[config.mk]
export PLATFORM = ihp-sg13g2
export DESIGN_NAME = uart_rx
export DESIGN_NICKNAME = d
export VERILOG_FILES = /design/src/rtl/uart_pkg.sv /design/src/rtl/uart_rx_sync.sv /design/src/rtl/uart_rx.sv
export SDC_FILE = /design/constraint.sdc
export NUM_CORES = 1
export LEC_CHECK = 0
export ABC_AREA = 1
export ABC_CLOCK_PERIOD_IN_PS = 2900
export BUFFER_PORTS_ARGS = -buffer_cell sg13g2_buf_4
export CAP_MARGIN = 20
export CORE_ASPECT_RATIO = 0.9
export CORE_MARGIN = 20
export CORE_UTILIZATION = 45
export DETAILED_ROUTE_END_ITERATION = 12
export MAX_ROUTING_LAYER = Metal4
export PLACE_DENSITY = 0.68
export SETUP_SLACK_MARGIN = 0.05
export SLEW_MARGIN = 20
export SYNTH_ARGS = -nofsm -noshare
export SYNTH_HDL_FRONTEND = slang
export SYNTH_SLANG_ARGS = --single-unit
export TNS_END_PERCENT = 100
[constraint.sdc]
create_clock -name clk -period 2.9 [get_ports clk]
set_input_delay 0.58 -clock clk [delete_from_list [all_inputs] [get_ports clk]]
set_output_delay 0.58 -clock clk [all_outputs]
set_load 0.02 [all_outputs]
[src/rtl/uart_pkg.sv]
`default_nettype none
// ============================================================================
//  Module      : uart_pkg
//  Description : Definitions shared by the UART receive and transmit sides:
//                the receiver FSM state type, the data width and the default
//                oversampling ratio.
//  Revision    : 1.0 - initial release
// ============================================================================
package uart_pkg;

  localparam int DATA_BITS            = 8;
  localparam int DEFAULT_CLKS_PER_BIT = 16;

  typedef enum logic [1:0] {
    IDLE  = 2'd0,
    START = 2'd1,
    DATA  = 2'd2,
    STOP  = 2'd3
  } rx_state_e;

endpackage : uart_pkg
`default_nettype wire

[src/rtl/uart_rx_sync.sv]
`default_nettype none
// ============================================================================
//  Module      : uart_rx_sync
//  Description : Two-flop synchronizer for the asynchronous serial input,
//                plus a falling-edge detector on the synchronized line.
//  Ports       : clk   - rising-edge clock
//                rst_n - synchronous active-low reset
//                rx    - asynchronous serial input, idle high
//                line  - synchronized serial line (resets to 1)
//                fall  - high in the cycle line is 0 and its previous
//                        sample was 1 (0 out of reset)
//  Revision    : 1.0 - initial release
// ============================================================================
module uart_rx_sync (
  input  logic clk,
  input  logic rst_n,
  input  logic rx,
  output logic line,
  output logic fall
);

  logic meta_q, meta_d;
  logic line_q, line_d;
  logic prev_q, prev_d;

  always_comb begin
    meta_d = rx;
    line_d = meta_q;
    prev_d = line_q;
  end

  // All three flops reset to the idle level so no edge is seen out of reset.
  always_ff @(posedge clk) begin
    if (!rst_n) begin
      meta_q <= 1'b1;
      line_q <= 1'b1;
      prev_q <= 1'b1;
    end else begin
      meta_q <= meta_d;
      line_q <= line_d;
      prev_q <= prev_d;
    end
  end

  assign line = line_q;
  assign fall = prev_q & ~line_q;

endmodule : uart_rx_sync
`default_nettype wire

[src/rtl/uart_rx.sv]
`default_nettype none
// ============================================================================
//  Module      : uart_rx
//  Description : UART receiver, 8N1, data bits MSB first. Samples each bit at
//                its centre using a cycle counter started on the falling
//                edge of the start bit.
//  Ports       : clk       - rising-edge clock
//                rst_n     - synchronous active-low reset
//                rx        - asynchronous serial input, idle high
//                rx_data   - last correctly framed byte
//                rx_valid  - one-cycle pulse when rx_data is updated
//                frame_err - one-cycle pulse when the stop bit is 0
//                busy      - high whenever the FSM is not IDLE
//  Revision    : 1.0 - initial release
// ============================================================================
module uart_rx
  import uart_pkg::*;
#(
  parameter int CLKS_PER_BIT = DEFAULT_CLKS_PER_BIT
) (
  input  logic                 clk,
  input  logic                 rst_n,
  input  logic                 rx,
  output logic [DATA_BITS-1:0] rx_data,
  output logic                 rx_valid,
  output logic                 frame_err,
  output logic                 busy
);

  localparam int               CNT_W     = $clog2(CLKS_PER_BIT);
  localparam logic [CNT_W-1:0] HALF_LAST = CNT_W'(CLKS_PER_BIT / 2 - 1);
  localparam logic [CNT_W-1:0] BIT_LAST  = CNT_W'(CLKS_PER_BIT - 1);

  logic line;
  logic fall;

  rx_state_e            state_q, state_d;
  logic [CNT_W-1:0]     cnt_q, cnt_d;
  logic [2:0]           bit_q, bit_d;
  logic [DATA_BITS-1:0] shift_q, shift_d;
  logic [DATA_BITS-1:0] data_q, data_d;
  logic                 valid_q, valid_d;
  logic                 err_q, err_d;

  uart_rx_sync u_sync (
    .clk   (clk),
    .rst_n (rst_n),
    .rx    (rx),
    .line  (line),
    .fall  (fall)
  );

  // State and datapath registers.
  always_ff @(posedge clk) begin
    if (!rst_n) begin
      state_q <= IDLE;
      cnt_q   <= '0;
      bit_q   <= '0;
      shift_q <= '0;
      data_q  <= '0;
      valid_q <= 1'b0;
      err_q   <= 1'b0;
    end else begin
      state_q <= state_d;
      cnt_q   <= cnt_d;
      bit_q   <= bit_d;
      shift_q <= shift_d;
      data_q  <= data_d;
      valid_q <= valid_d;
      err_q   <= err_d;
    end
  end

  // Next-state and datapath update. The counter runs HALF_LAST+1 cycles in
  // START to reach the centre of the start bit, then BIT_LAST+1 cycles per
  // bit so every later sample also lands on a bit centre.
  always_comb begin
    state_d = state_q;
    cnt_d   = cnt_q;
    bit_d   = bit_q;
    shift_d = shift_q;
    data_d  = data_q;
    valid_d = 1'b0;
    err_d   = 1'b0;
    case (state_q)
      IDLE: begin
        if (fall) begin
          state_d = START;
          cnt_d   = '0;
        end
      end
      START: begin
        if (cnt_q == HALF_LAST) begin
          cnt_d   = '0;
          bit_d   = '0;
          // A high sample means the edge was a glitch, not a start bit.
          state_d = line ? IDLE : DATA;
        end else begin
          cnt_d = cnt_q + 1'b1;
        end
      end
      DATA: begin
        if (cnt_q == BIT_LAST) begin
          cnt_d   = '0;
          // Shift left so the first (MSB) bit ends up in bit 7.
          shift_d = {shift_q[DATA_BITS-2:0], line};
          bit_d   = bit_q + 3'd1;
          if (bit_q == 3'd7) begin
            state_d = STOP;
          end
        end else begin
          cnt_d = cnt_q + 1'b1;
        end
      end
      STOP: begin
        if (cnt_q == BIT_LAST) begin
          cnt_d   = '0;
          state_d = IDLE;
          if (line) begin
            data_d  = shift_q;
            valid_d = 1'b1;
          end else begin
            err_d = 1'b1;
          end
        end else begin
          cnt_d = cnt_q + 1'b1;
        end
      end
      default: begin
        state_d = IDLE;
        cnt_d   = '0;
      end
    endcase
  end

  // Outputs.
  always_comb begin
    busy      = (state_q != IDLE);
    rx_data   = data_q;
    rx_valid  = valid_q;
    frame_err = err_q;
  end

endmodule : uart_rx
`default_nettype wire

---- Word level (Yosys, flattened, before mapping) ----
Index checks and enable logic that the tools add are counted.
storage, ports and cells
  flip-flop bits (word level) ............. 30
  output and inout port bits .............. 11
cells by class
  $add $sub $neg .......................... 2
  equality and inequality tests ........... 11
  multiplexer cells ....................... 16
  bitwise logic cells ..................... 2
  reduce and logical (&&, ||, !) cells .... 9
operators by type and width
  kind                                                 number
  two-way mux 2 bit                                    6
  two-way mux 4 bit                                    3
  one-hot mux 4 bit (3 select lines)                   1
  != test 2 bit, second input constant                 5
  AND reduction 3 bit                                  3
  one-hot mux 2 bit (4 select lines)                   1
  two-way mux 3 bit                                    2
  one-hot mux 3 bit (2 select lines)                   1
  AND reduction 5 bit                                  1
  adder 4 x 1 -> 4 bit, second input constant          1
  equality test 2 bit, second input constant           2
  equality test 4 x 3 -> 1 bit, second input constant  1
  equality test 4 bit, second input constant           1
  nonzero test 2 bit                                   2
  adder 3 x 1 -> 3 bit, second input constant          1
  equality test 3 bit, second input constant           1
  equality test 2 x 1 -> 1 bit, second input constant  1
  logical NOT 2 bit                                    1
  two-way mux 1 bit                                    2
  AND reduction 2 bit                                  1
  OR reduction 2 bit                                   1
  AND 1 bit                                            1
  NOT 1 bit                                            1

---- Depth between registers and ports, before layout ----
Gate-level depths: netlist (run 1).
  word-level depth ........................ 4
  mapped depth ............................ 7
  gate-level depth less buffers ........... 7

---- By module ----
A second synthesis (run 1) with hierarchy kept.
unflattened totals
  cells, all modules ...................... 150
  area, all modules ....................... 2,494.7 sq um
modules (own cells, without submodules)
  module        instances  cells each  area each (sq um)  seq. area each (sq um)
  uart_rx       1          138         2,267.9            1,322.7
  uart_rx_sync  1          12          226.8              147.0

---- Worst setup path before layout (run 1) ----
OpenSTA, ideal clock, no wires.
  kind .................................... input-to-reg
  from .................................... input rst_n
  to ...................................... register cnt_q[2]
  data arrival time ....................... 1.012 ns
  data required time ...................... 2.782 ns
  setup slack ............................. 1.770 ns
  stages .................................. 3
  path buffers ............................ 2
  cells stage by stage .................... buf_1 buf_1 and3_1
RTL lines
  what                    RTL line       source
  start: declaration      uart_rx.sv:22  input logic rst_n,
  end signal: assignment  uart_rx.sv:65  cnt_q <= cnt_d;
  end: declaration        uart_rx.sv:38  logic [CNT_W-1:0] cnt_q, cnt_d;
No word-level cell between the ends.

---- Final worst setup path (run 1) ----
  from .................................... register state_q[1]
  to ...................................... output busy
on the way
  cells in the longest elaborated chain, start to end .. 1
RTL lines
  what                      RTL line        source
  start: declaration        uart_rx.sv:37   rx_state_e state_q, state_d;
  start signal: assignment  uart_rx.sv:64   state_q <= state_d;
  nonzero test 2 bit        uart_rx.sv:138  busy = (state_q != IDLE);
  end: declaration          uart_rx.sv:27   output logic busy
Every way passes these cells.

==> results.sh, run 1 <==
export IMPL_drt_metal2_wl_um=1940
export IMPL_track_usage=0.0601
export IMPL_synth_compound_area_frac=0.145
export IMPL_die_w_um=117
export IMPL_synth_avg_cell_area_sq_um=16.6
export IMPL_multi_input_area_sq_um=826
export IMPL_synth_area_leaders="dfrbpq_1 (61%), a21oi_1 (8.6%), nand2_1 (8.4%), o21ai_1 (4.9%), inv_1 (3.1%)"
export IMPL_dieArea_sq_um=12900
export IMPL_totalWireLength_um=3530
export IMPL_synth_xor_area_frac=0
export IMPL_wl_per_cell_um=17.6
export IMPL_vias_per_cell=4.98
export IMPL_fin_nets=203
export IMPL_rsz0062_at_grt="false"
export IMPL_cts_resized=0
export IMPL_crit_chain="nor2_1 > inv_1 > buf_4"
export IMPL_slew_headroom=0.915
export IMPL_clock_path_buffers=2
export IMPL_row_count=17
export IMPL_clkLatencyLatePin_ps=210
export IMPL_status="finished, final reports clean"
export IMPL_clkSinkCount=30
export IMPL_n_fill_cell=262
export IMPL_yosysSeqAreaShare=0.607
export IMPL_yosys_warnings=1
export IMPL_setup_viol=0
export IMPL_muxShareOfSynthArea=0
export IMPL_area_growth_pct=22.3
export IMPL_fin_skew_ps=1.62
export IMPL_syn_area_sq_um=2420
export IMPL_detail_route_antenna_nets=0
export IMPL_antenna_cells=0
export IMPL_layout_drive_gt1_share=0.135
export IMPL_postCtsSetupBuffers=0
export IMPL_die_h_um=110
export IMPL_cts_reportedPaths_clkPinSlew_ps=40
export IMPL_cp_required_ps=2320
export IMPL_grt_max_degree=9
export IMPL_globalplace_congestion=0.609
export IMPL_h_tree_depth=3
export IMPL_wl_metal3_um=1540
export IMPL_synth_top_area_frac=0.607
export IMPL_stdcell_area_sq_um=2960
export IMPL_drv_slew=0
export IMPL_hpwl_um=2710
export IMPL_grt_overflow=0
export IMPL_ir_worst_vdd_uv=1890
export IMPL_routed_via_count=995
export IMPL_clock_fmax_ghz=0.730
export IMPL_pre_cts_ws_ps=1600
export IMPL_wl_metal4_um=52
export IMPL_fin_tns_setup_ps=0
export IMPL_cp_num_buf_inv=2
export IMPL_synth_comb_area_leader="simple AND/OR/NAND/NOR gates"
export IMPL_drc=0
export IMPL_p_leak_nw=138
export IMPL_antenna_found_initial=0
export IMPL_ys_seq_elements=30
export IMPL_pin_count=14
export IMPL_hold_path_class="flip-flop to flip-flop"
export IMPL_worst_slack_ps=1530
export IMPL_hold_viol_final=0
export IMPL_grt_pass1_wl_um=6060
export IMPL_power_density_nw_per_um2=274
export IMPL_startpoint_type="flip-flop"
export IMPL_criticalPathCategory="flip-flop to output pin"
export IMPL_drtPass1Iterations=3
export IMPL_drt_iter0_markers=49
export IMPL_critical_path_slowest_cell="dfrbpq_1"
export IMPL_cap_violations=0
export IMPL_seq_area_sq_um=1470
export IMPL_yosysUniqueCellTypes=21
export IMPL_whs_ps=272
export IMPL_cpPeakStageDelay_ps=230
export IMPL_first_global_vias=1067
export IMPL_crit_fanout=6
export IMPL_core_area_sq_um=4940
export IMPL_critPathArrivalTime_ps=790
export IMPL_tap_cells=0
export IMPL_cts_tree="done"
export IMPL_start_util=0.491
export IMPL_synthCells=146
export IMPL_fin_crit_sh=0.472
export IMPL_postCtsHoldBufs=0
export IMPL_cts_inserted_buffers=9
export IMPL_drv_fanout=0
export IMPL_yosysMostFrequentCell="dfrbpq_1"
export IMPL_yosys_most_used_dff="dfrbpq_1"
export IMPL_period_needed_ps=1370
export IMPL_postLayoutCoreUtil=0.600
export IMPL_synth_simple_area_share=0.196
export IMPL_yosysTopAreaCell="dfrbpq_1"
export IMPL_place_area_sq_um=2820
export IMPL_path_delay_family="flip-flops"
export IMPL_synth_common_cells="dfrbpq_1 (30), nand2_1 (28), a21oi_1 (23)"
export IMPL_worstSetupEndpointType="output pin"
export IMPL_io_buffers=13
export IMPL_clock_root_buffer="buf_4"
export IMPL_worst_pin_slew_ps=214
==> layer usage <==
metal,GRT usage,share of wire,vias up
Metal5,-,0,-
Metal4,0,0.015,0
Metal3,0.0711,0.44,12
Metal2,0.106,0.55,405
Metal1,-,-,578
==> where the power goes <==
part | internal, W | total [W] | switching (W)
clock | 0.000115 | 0.000207 | 0.0000917
sequential | 0.000564 | 0.000569 | 0.00000518
combinational | 0.0000132 | 0.0000366 | 0.0000234
total | 0.000692 | 0.000813 | 0.000120
==> path summary, 6_finish.rpt <==
path	startpoint	end	slack (ps)	cells past startpoint
worst max-delay path	state_q[1]$_SDFFE_PN0P_	busy	1530	3
worst min-delay path	u_sync.line_d$_SDFF_PN1_	u_sync.line$_SDFF_PN1_	270	1
worst max register to register	cnt_q[0]$_SDFFE_PN0P_	shift_q[5]$_SDFFE_PN0P_	1650	7
worst min register to register	u_sync.line_d$_SDFF_PN1_	u_sync.line$_SDFF_PN1_	270	1
==> cells in the final DEF, fill, tap and decap left out <==
cell type / n
buf_1: 6
a22oi_1: 1
nor2_1: 9
inv_1: 16
nand3_1: 5
nor2b_1: 3
dfrbpq_1: 30
o21ai_1: 13
a21oi_1: 23
or2_1: 2
nor2_2: 1
and3_1: 1
nor2b_2: 1
nand2_2: 2
nor3_1: 1
nand2b_1: 4
a21oi_2: 1
tiehi: 30
nand4_1: 1
nand2_1: 28
buf_4: 22
==> cells by family (layout without fill, tap and decap cells) <==
group,Yosys count,in the layout
flops,30,30
compound gates,38,38
simple gates,58,58
buf+inv,19,44
other cells,1,30
==> metrics by stage <==
step | cells | power (W)
floorplan | 175 | 0.000600
global placement | 189 | 0.000610
detailed placement | 189 | 0.000611
CTS | 200 | 0.000820
global route | 200 | 0.000844
finish | 200 | 0.000813
==> cell type report <==
cell class / instances / area share
Sequential cell: 30 / 0.496
Inverter: 14 / 0.0257
Tie cell: 30 / 0.0735
Timing Repair Buffer: 19 / 0.0784
Clock buffer: 9 / 0.0441
Multi-Input combinational cell: 96 / 0.279
Clock inverter: 2 / 0.00367
==> sequential cells by signal, summed over array words and instances (netlist names) <==
signal,flops
frame_err,1
u_sync.prev_q,1
bit_q,3
u_sync.line_d,1
u_sync.line,1
state_q,2
rx_valid,1
rx_data,8
cnt_q,4
shift_q,8
No activity file was read; power rests on OpenSTA's default activity.
==> run 2, diff against run 1 <==
--- a/config.mk
+++ b/config.mk
@@ -5,8 +5,8 @@
 export SDC_FILE = /design/constraint.sdc
 export NUM_CORES = 1
 export LEC_CHECK = 0
-export ABC_AREA = 1
-export ABC_CLOCK_PERIOD_IN_PS = 2900
+export ABC_AREA = 0
+export ABC_CLOCK_PERIOD_IN_PS = 1330
 export BUFFER_PORTS_ARGS = -buffer_cell sg13g2_buf_4
 export CAP_MARGIN = 20
 export CORE_ASPECT_RATIO = 0.9
@@ -14,7 +14,7 @@
 export CORE_UTILIZATION = 45
 export DETAILED_ROUTE_END_ITERATION = 12
 export MAX_ROUTING_LAYER = Metal4
-export PLACE_DENSITY = 0.68
+export PLACE_DENSITY = 0.67
 export SETUP_SLACK_MARGIN = 0.05
 export SLEW_MARGIN = 20
 export SYNTH_ARGS = -nofsm -noshare
==> constraint.sdc (replaced) <==
create_clock -name clk -period 1.33 [get_ports clk]
set_input_delay 0.266 -clock clk [delete_from_list [all_inputs] [get_ports clk]]
set_output_delay 0.266 -clock clk [all_outputs]
set_load 0.02 [all_outputs]
==> results.sh, run 2 <==
export IMPL_clkLatencyLatePin_ps=220
export IMPL_globalRoutemetal4Util=0
export IMPL_cap_violations=0
export IMPL_pin_count=14
export IMPL_detail_route_antenna_nets=0
export IMPL_setup_viol=0
export IMPL_clock_fmax_ghz=0.872
export IMPL_postCtsHoldBufs=0
export IMPL_whs_path_depth=2
export IMPL_cts_tree="done"
export IMPL_synth_compound_area_frac=0.114
export IMPL_pwr_share_comb=0.023
export IMPL_crit_chain="nor2_1 > inv_1 > buf_4"
export IMPL_reg2reg_to="rx_data[2]$_SDFFE_PN0P_"
export IMPL_r2r_cells=6
export IMPL_hold_path_end="u_sync.line_d$_SDFF_PN1_"
export IMPL_io_buffers=13
export IMPL_worstSetupEndpointType="output pin"
export IMPL_drc=0
export IMPL_drt_iter0_markers=67
export IMPL_grt_use_metal2=0.120
export IMPL_tap_cells=0
export IMPL_antenna_cells=0
export IMPL_final_cells=202
export IMPL_p_sw_w=0.000243
export IMPL_die_h_um=110
export IMPL_worstReg2RegStart="cnt_q[0]$_SDFFE_PN0P_"
export IMPL_area_growth_pct=23.3
export IMPL_syn_area_sq_um=2470
export IMPL_drv_slew=0
export IMPL_synthCells=143
export IMPL_ir_worst_vdd_uv=9210
export IMPL_cp_required_ps=1060
export IMPL_cpPeakStageDelay_ps=240
export IMPL_yosysMostFrequentCell="dfrbpq_1"
export IMPL_hold_viol_final=0
export IMPL_grt_metal3_usage=0.0691
export IMPL_fin_tns_setup_ps=0
export IMPL_rsz0062_at_grt="false"
export IMPL_busiest_layer="Metal2"
export IMPL_yosysUniqueCellTypes=24
export IMPL_totalWireLength_um=3830
export IMPL_synth_xor_area_frac=0.00587
export IMPL_clock_path_buffers=2
export IMPL_synth_avg_cell_area_sq_um=17.3
export IMPL_globalplace_congestion=0.569
export IMPL_synth_area_leaders="dfrbpq_1 (59%), a21oi_1 (6.2%), nand2_1 (5.6%), o21ai_1 (5.1%), nand2b_1 (4.0%)"
export IMPL_drv_fanout=0
export IMPL_core_area_sq_um=5000
export IMPL_cp_num_buf_inv=2
export IMPL_cts_inserted_buffers=9
export IMPL_yosysTopAreaCell="dfrbpq_1"
export IMPL_wl_per_cell_um=19.0
export IMPL_dieArea_sq_um=13000
export IMPL_cts_reportedPaths_clkPinSlew_ps=40
export IMPL_power_density_nw_per_um2=566
export IMPL_grt_pass1_wl_um=6550
export IMPL_startpoint_type="flip-flop"
export IMPL_dp_cells=187
export IMPL_antenna_found_initial=0
export IMPL_synth_comb_area_leader="simple AND/OR/NAND/NOR gates"
export IMPL_ys_seq_elements=30
export IMPL_start_util=0.495
export IMPL_drtPass1Iterations=4
export IMPL_pwr_share_clk=0.267
export IMPL_muxShareOfSynthArea=0.00734
export IMPL_p_leak_nw=133
export IMPL_yosys_most_used_dff="dfrbpq_1"
export IMPL_crit_fanout=7
export IMPL_yosys_warnings=1
export IMPL_track_usage=0.0636
export IMPL_hpwl_um=2890
export IMPL_clock_root_buffer="buf_4"
export IMPL_mostFrequentLayoutCells="dfrbpq_1 (30), tiehi (30), buf_4 (23)"
export IMPL_layout_drive_gt1_share=0.129
export IMPL_grt_max_degree=9
export IMPL_synth_common_cells="dfrbpq_1 (30), nand2_1 (19), a21oi_1 (17)"
export IMPL_hold_path_class="input port to flip-flop"
export IMPL_n_fill_cell=276
export IMPL_critPathArrivalTime_ps=880
export IMPL_first_global_vias=1116
export IMPL_hold_start="rx"
export IMPL_fin_crit_sh=0.862
export IMPL_whs_ps=216
export IMPL_path_delay_family="flip-flops"
export IMPL_critical_path_slowest_cell="dfrbpq_1"
export IMPL_vias_per_cell=5.35
export IMPL_period_needed_ps=1150
export IMPL_die_w_um=118
export IMPL_grt_overflow=0
export IMPL_worst_pin_slew_ps=265
export IMPL_status="finished, final reports clean"
export IMPL_yosysSeqAreaShare=0.594
export IMPL_intPower_w=0.00148
export IMPL_synth_top_area_frac=0.594
export IMPL_fin_skew_ps=4.72
export IMPL_fin_nets=205
export IMPL_h_tree_depth=3
export IMPL_clkSinkCount=30
export IMPL_rrSetupSlack_ps=200
export IMPL_switching_share=0.141
export IMPL_row_count=17
export IMPL_criticalPathCategory="flip-flop to output pin"
export IMPL_synth_simple_area_share=0.230
export IMPL_power_share_sequential=0.709
export IMPL_routed_via_count=1080
export IMPL_slew_headroom=0.894
==> run 2: through the flow <==
stage          area, sq um  worst slack [ps]   util  total power [W]
2_1_floorplan         2680               313      -          0.00126
3_3_place_gp          2870               159  0.574          0.00127
3_5_place_dp          2870               123  0.574          0.00128
4_1_cts               3010              67.9  0.602          0.00174
5_1_grt               3050              78.5  0.610          0.00178
6_report              3050               183  0.610          0.00172
==> run 2: cell type report <==
| class | count | area (sq um) | share of cell area |
|---|---|---|---|
| timing repair buffer | 26 | 292 | 0.0958 |
| clock buffer | 9 | 131 | 0.0429 |
| inverter | 8 | 43.5 | 0.0143 |
| sequential | 30 | 1470 | 0.482 |
| clock inverter | 2 | 10.9 | 0.00357 |
| multi-input combinational | 97 | 884 | 0.290 |
| tie | 30 | 218 | 0.0714 |
==> run 2: repair_timing <==
item	CTS	global route
setup buffers	0	4
resized for setup	0	0
endpoints found under the setup margin	0	9
==> run 2: worst register-to-register path, stage by stage, from the launching register on <==
cell,delay [ps]
dfrbpq_1,260
and4_1,220
nand4_1,100
buf_2,120
buf_1,140
nand3_1,90
o21ai_1,80
==> run 2: worst max path at each step <==
stage	from	end	slack [ps]	cells past startpoint
after floorplan	cnt_q[0]$_SDFFE_PN0P_	shift_q[7]$_SDFFE_PN0P_	310	5
after global placement	state_q[0]$_SDFFE_PN0P_	rx_data[1]$_SDFFE_PN0P_	160	5
after detailed placement	cnt_q[0]$_SDFFE_PN0P_	rx_data[1]$_SDFFE_PN0P_	120	4
after CTS	cnt_q[0]$_SDFFE_PN0P_	rx_data[2]$_SDFFE_PN0P_	70	5
after global routing	state_q[0]$_SDFFE_PN0P_	busy	80	3
final	state_q[0]$_SDFFE_PN0P_	busy	180	3
==> run 2: logic make-up after synthesis <==
group | Yosys count
muxes | 1
xor gates and xnor gates | 1
AOI/OAI and AO/OA | 31
buffers and inverters | 15
DFF | 30
and+or+nand+nor | 64
other | 1
==> run 2: power groups by stage <==
stage	clock, W	sequential, W	combinational, W
floorplan	0	0.00123	0.0000283
global placement	0	0.00124	0.0000387
detailed placement	0	0.00124	0.0000391
CTS	0.000477	0.00122	0.0000393
global route	0.000515	0.00122	0.0000476
finish	0.000461	0.00122	0.0000405
==> run 2: metal layers <==
metal | routed length, um | share of wire
Metal4 | 81 | 0.021
Metal3 | 1590 | 0.41
Metal5 | 0 | 0
Metal2 | 2160 | 0.56
==> run 3, diff against run 2 <==
--- a/config.mk
+++ b/config.mk
@@ -9,7 +9,6 @@
 export ABC_CLOCK_PERIOD_IN_PS = 1330
 export BUFFER_PORTS_ARGS = -buffer_cell sg13g2_buf_4
 export CAP_MARGIN = 20
-export CORE_ASPECT_RATIO = 0.9
 export CORE_MARGIN = 20
 export CORE_UTILIZATION = 45
 export DETAILED_ROUTE_END_ITERATION = 12
==> results.sh, run 3 (synthesized netlist as in run 2, its figures left out) <==
export IMPL_status="finished, final reports clean"
export IMPL_fin_skew_ps=4.19
export IMPL_wl_per_cell_um=18.2
export IMPL_hpwl_um=2800
export IMPL_antenna_found_initial=0
export IMPL_ir_worst_vdd_uv=6210
export IMPL_period_needed_ps=1170
export IMPL_worstReg2RegStart="cnt_q[0]$_SDFFE_PN0P_"
export IMPL_n_fill_cell=259
export IMPL_io_buffers=13
export IMPL_track_usage=0.0622
export IMPL_hold_path_end="u_sync.line_d$_SDFF_PN1_"
export IMPL_cts_reportedPaths_clkPinSlew_ps=40
export IMPL_antenna_cells=0
export IMPL_h_tree_depth=3
export IMPL_drv_slew=0
export IMPL_pwr_share_comb=0.023
export IMPL_power_density_nw_per_um2=570
export IMPL_start_util=0.492
export IMPL_totalWireLength_um=3660
export IMPL_clock_fmax_ghz=0.856
export IMPL_cp_required_ps=1060
export IMPL_clkSinkCount=30
export IMPL_globalplace_congestion=0.562
export IMPL_grt_overflow=0
export IMPL_clkLatencyLatePin_ps=220
export IMPL_r2r_cells=5
export IMPL_die_w_um=114
export IMPL_mostFrequentLayoutCells="dfrbpq_1 (30), tiehi (30), buf_4 (22)"
export IMPL_layout_drive_gt1_share=0.119
export IMPL_worst_slack_ps=162
export IMPL_routed_via_count=1078
export IMPL_intPower_w=0.00148
export IMPL_rrSetupSlack_ps=180
export IMPL_clock_root_buffer="buf_4"
export IMPL_row_count=18
export IMPL_dieArea_sq_um=13000
export IMPL_whs_path_depth=2
export IMPL_multi_input_area_sq_um=884
export IMPL_cts_resized=0
export IMPL_first_global_vias=1075
export IMPL_criticalPathCategory="flip-flop to output pin"
export IMPL_seq_area_sq_um=1470
export IMPL_hold_start="rx"
export IMPL_pwr_share_clk=0.269
export IMPL_crit_fanout=7
export IMPL_drv_fanout=0
export IMPL_p_sw_w=0.000247
export IMPL_slew_headroom=0.885
export IMPL_critPathArrivalTime_ps=900
export IMPL_pin_count=14
export IMPL_cts_tree="done"
export IMPL_switching_share=0.143
export IMPL_fin_tns_setup_ps=0
export IMPL_reg2reg_to="bit_q[2]$_SDFFE_PN0P_"
export IMPL_power_share_sequential=0.708
export IMPL_fin_crit_sh=0.878
export IMPL_worstSetupEndpointType="output pin"
export IMPL_p_leak_nw=140
export IMPL_hold_path_class="input port to flip-flop"
export IMPL_startpoint_type="flip-flop"
export IMPL_rsz0062_at_grt="false"
export IMPL_area_growth_pct=22.6
export IMPL_pre_cts_ws_ps=166
export IMPL_fin_nets=204
export IMPL_tap_cells=0
export IMPL_hold_viol_final=0
export IMPL_vias_per_cell=5.36
export IMPL_grt_pass1_wl_um=6180
export IMPL_die_h_um=114
export IMPL_setup_viol=0
export IMPL_worst_pin_slew_ps=288
export IMPL_core_area_sq_um=5030
export IMPL_grt_max_degree=9
export IMPL_postCtsHoldBufs=0
export IMPL_drtPass1Iterations=4
export IMPL_cts_inserted_buffers=9
export IMPL_drc=0
export IMPL_detail_route_antenna_nets=0
export IMPL_cap_violations=0
export IMPL_drt_iter0_markers=37
export IMPL_clock_path_buffers=2
==> run 3: cell count changes in the layout (fill, tap and decap cells not counted) <==
cell / previous run / this run
buf_1: 11 / 12
buf_2: 1 / 0
buf_4: 23 / 22
==> run 3: worst max-delay path by stage <==
stage / start / endpoint / cells past startpoint
2_1_floorplan: cnt_q[0]$_SDFFE_PN0P_ / shift_q[7]$_SDFFE_PN0P_ / 5
3_3_place_gp: state_q[1]$_SDFFE_PN0P_ / shift_q[4]$_SDFFE_PN0P_ / 5
3_5_place_dp: cnt_q[0]$_SDFFE_PN0P_ / shift_q[4]$_SDFFE_PN0P_ / 5
4_1_cts: cnt_q[0]$_SDFFE_PN0P_ / shift_q[4]$_SDFFE_PN0P_ / 5
5_1_grt: cnt_q[0]$_SDFFE_PN0P_ / bit_q[2]$_SDFFE_PN0P_ / 5
6_report: state_q[0]$_SDFFE_PN0P_ / busy / 3
==> run 3: stage by stage <==
stage	instances	hold slack, ps	total power (W)	utilization	cell area, sq um
floorplan	172	253	0.00126	-	2680
global placement	188	260	0.00127	0.572	2880
detailed placement	188	261	0.00127	0.572	2880
CTS	199	210	0.00174	0.600	3020
global route	201	205	0.00179	0.603	3030
finish	201	210	0.00173	0.603	3030
==> run 3: what timing repair did <==
item	4_1_cts	5_1_grt
setup endpoints to repair	0	7
hold endpoints to repair	0	0
setup buffers	0	2
==> run 3: worst max-delay path: stages (launching register included) <==
cell	delay (ps)
dfrbpq_1	240
nor2_1	190
inv_1	130
buf_4	120
==> run 3: layout make-up <==
class | instances | share of cell area
clock inverters | 2 | 0.00359
tie cells | 30 | 0.0718
flip-flops and latches | 30 | 0.485
clock buffers | 9 | 0.0431
repair buffers | 25 | 0.0910
multi-input cells | 97 | 0.291
inverters | 8 | 0.0144
==> run 3: power groups by stage <==
stage / logic (W) / registers, W / clock network (W)
finish: 0.0000402 / 0.00122 / 0.000464
global placement: 0.0000381 / 0.00124 / 0
global route: 0.0000459 / 0.00122 / 0.000524
floorplan: 0.0000283 / 0.00123 / 0
CTS: 0.0000390 / 0.00122 / 0.000481
detailed placement: 0.0000389 / 0.00124 / 0
==> run 3: layer usage <==
layer	global-route usage	wire [um]	vias to the layer above
Metal3	0.0769	1790	20
Metal2	0.105	1800	462
Metal5	-	0	-
Metal1	-	-	596
Metal4	0	63	0
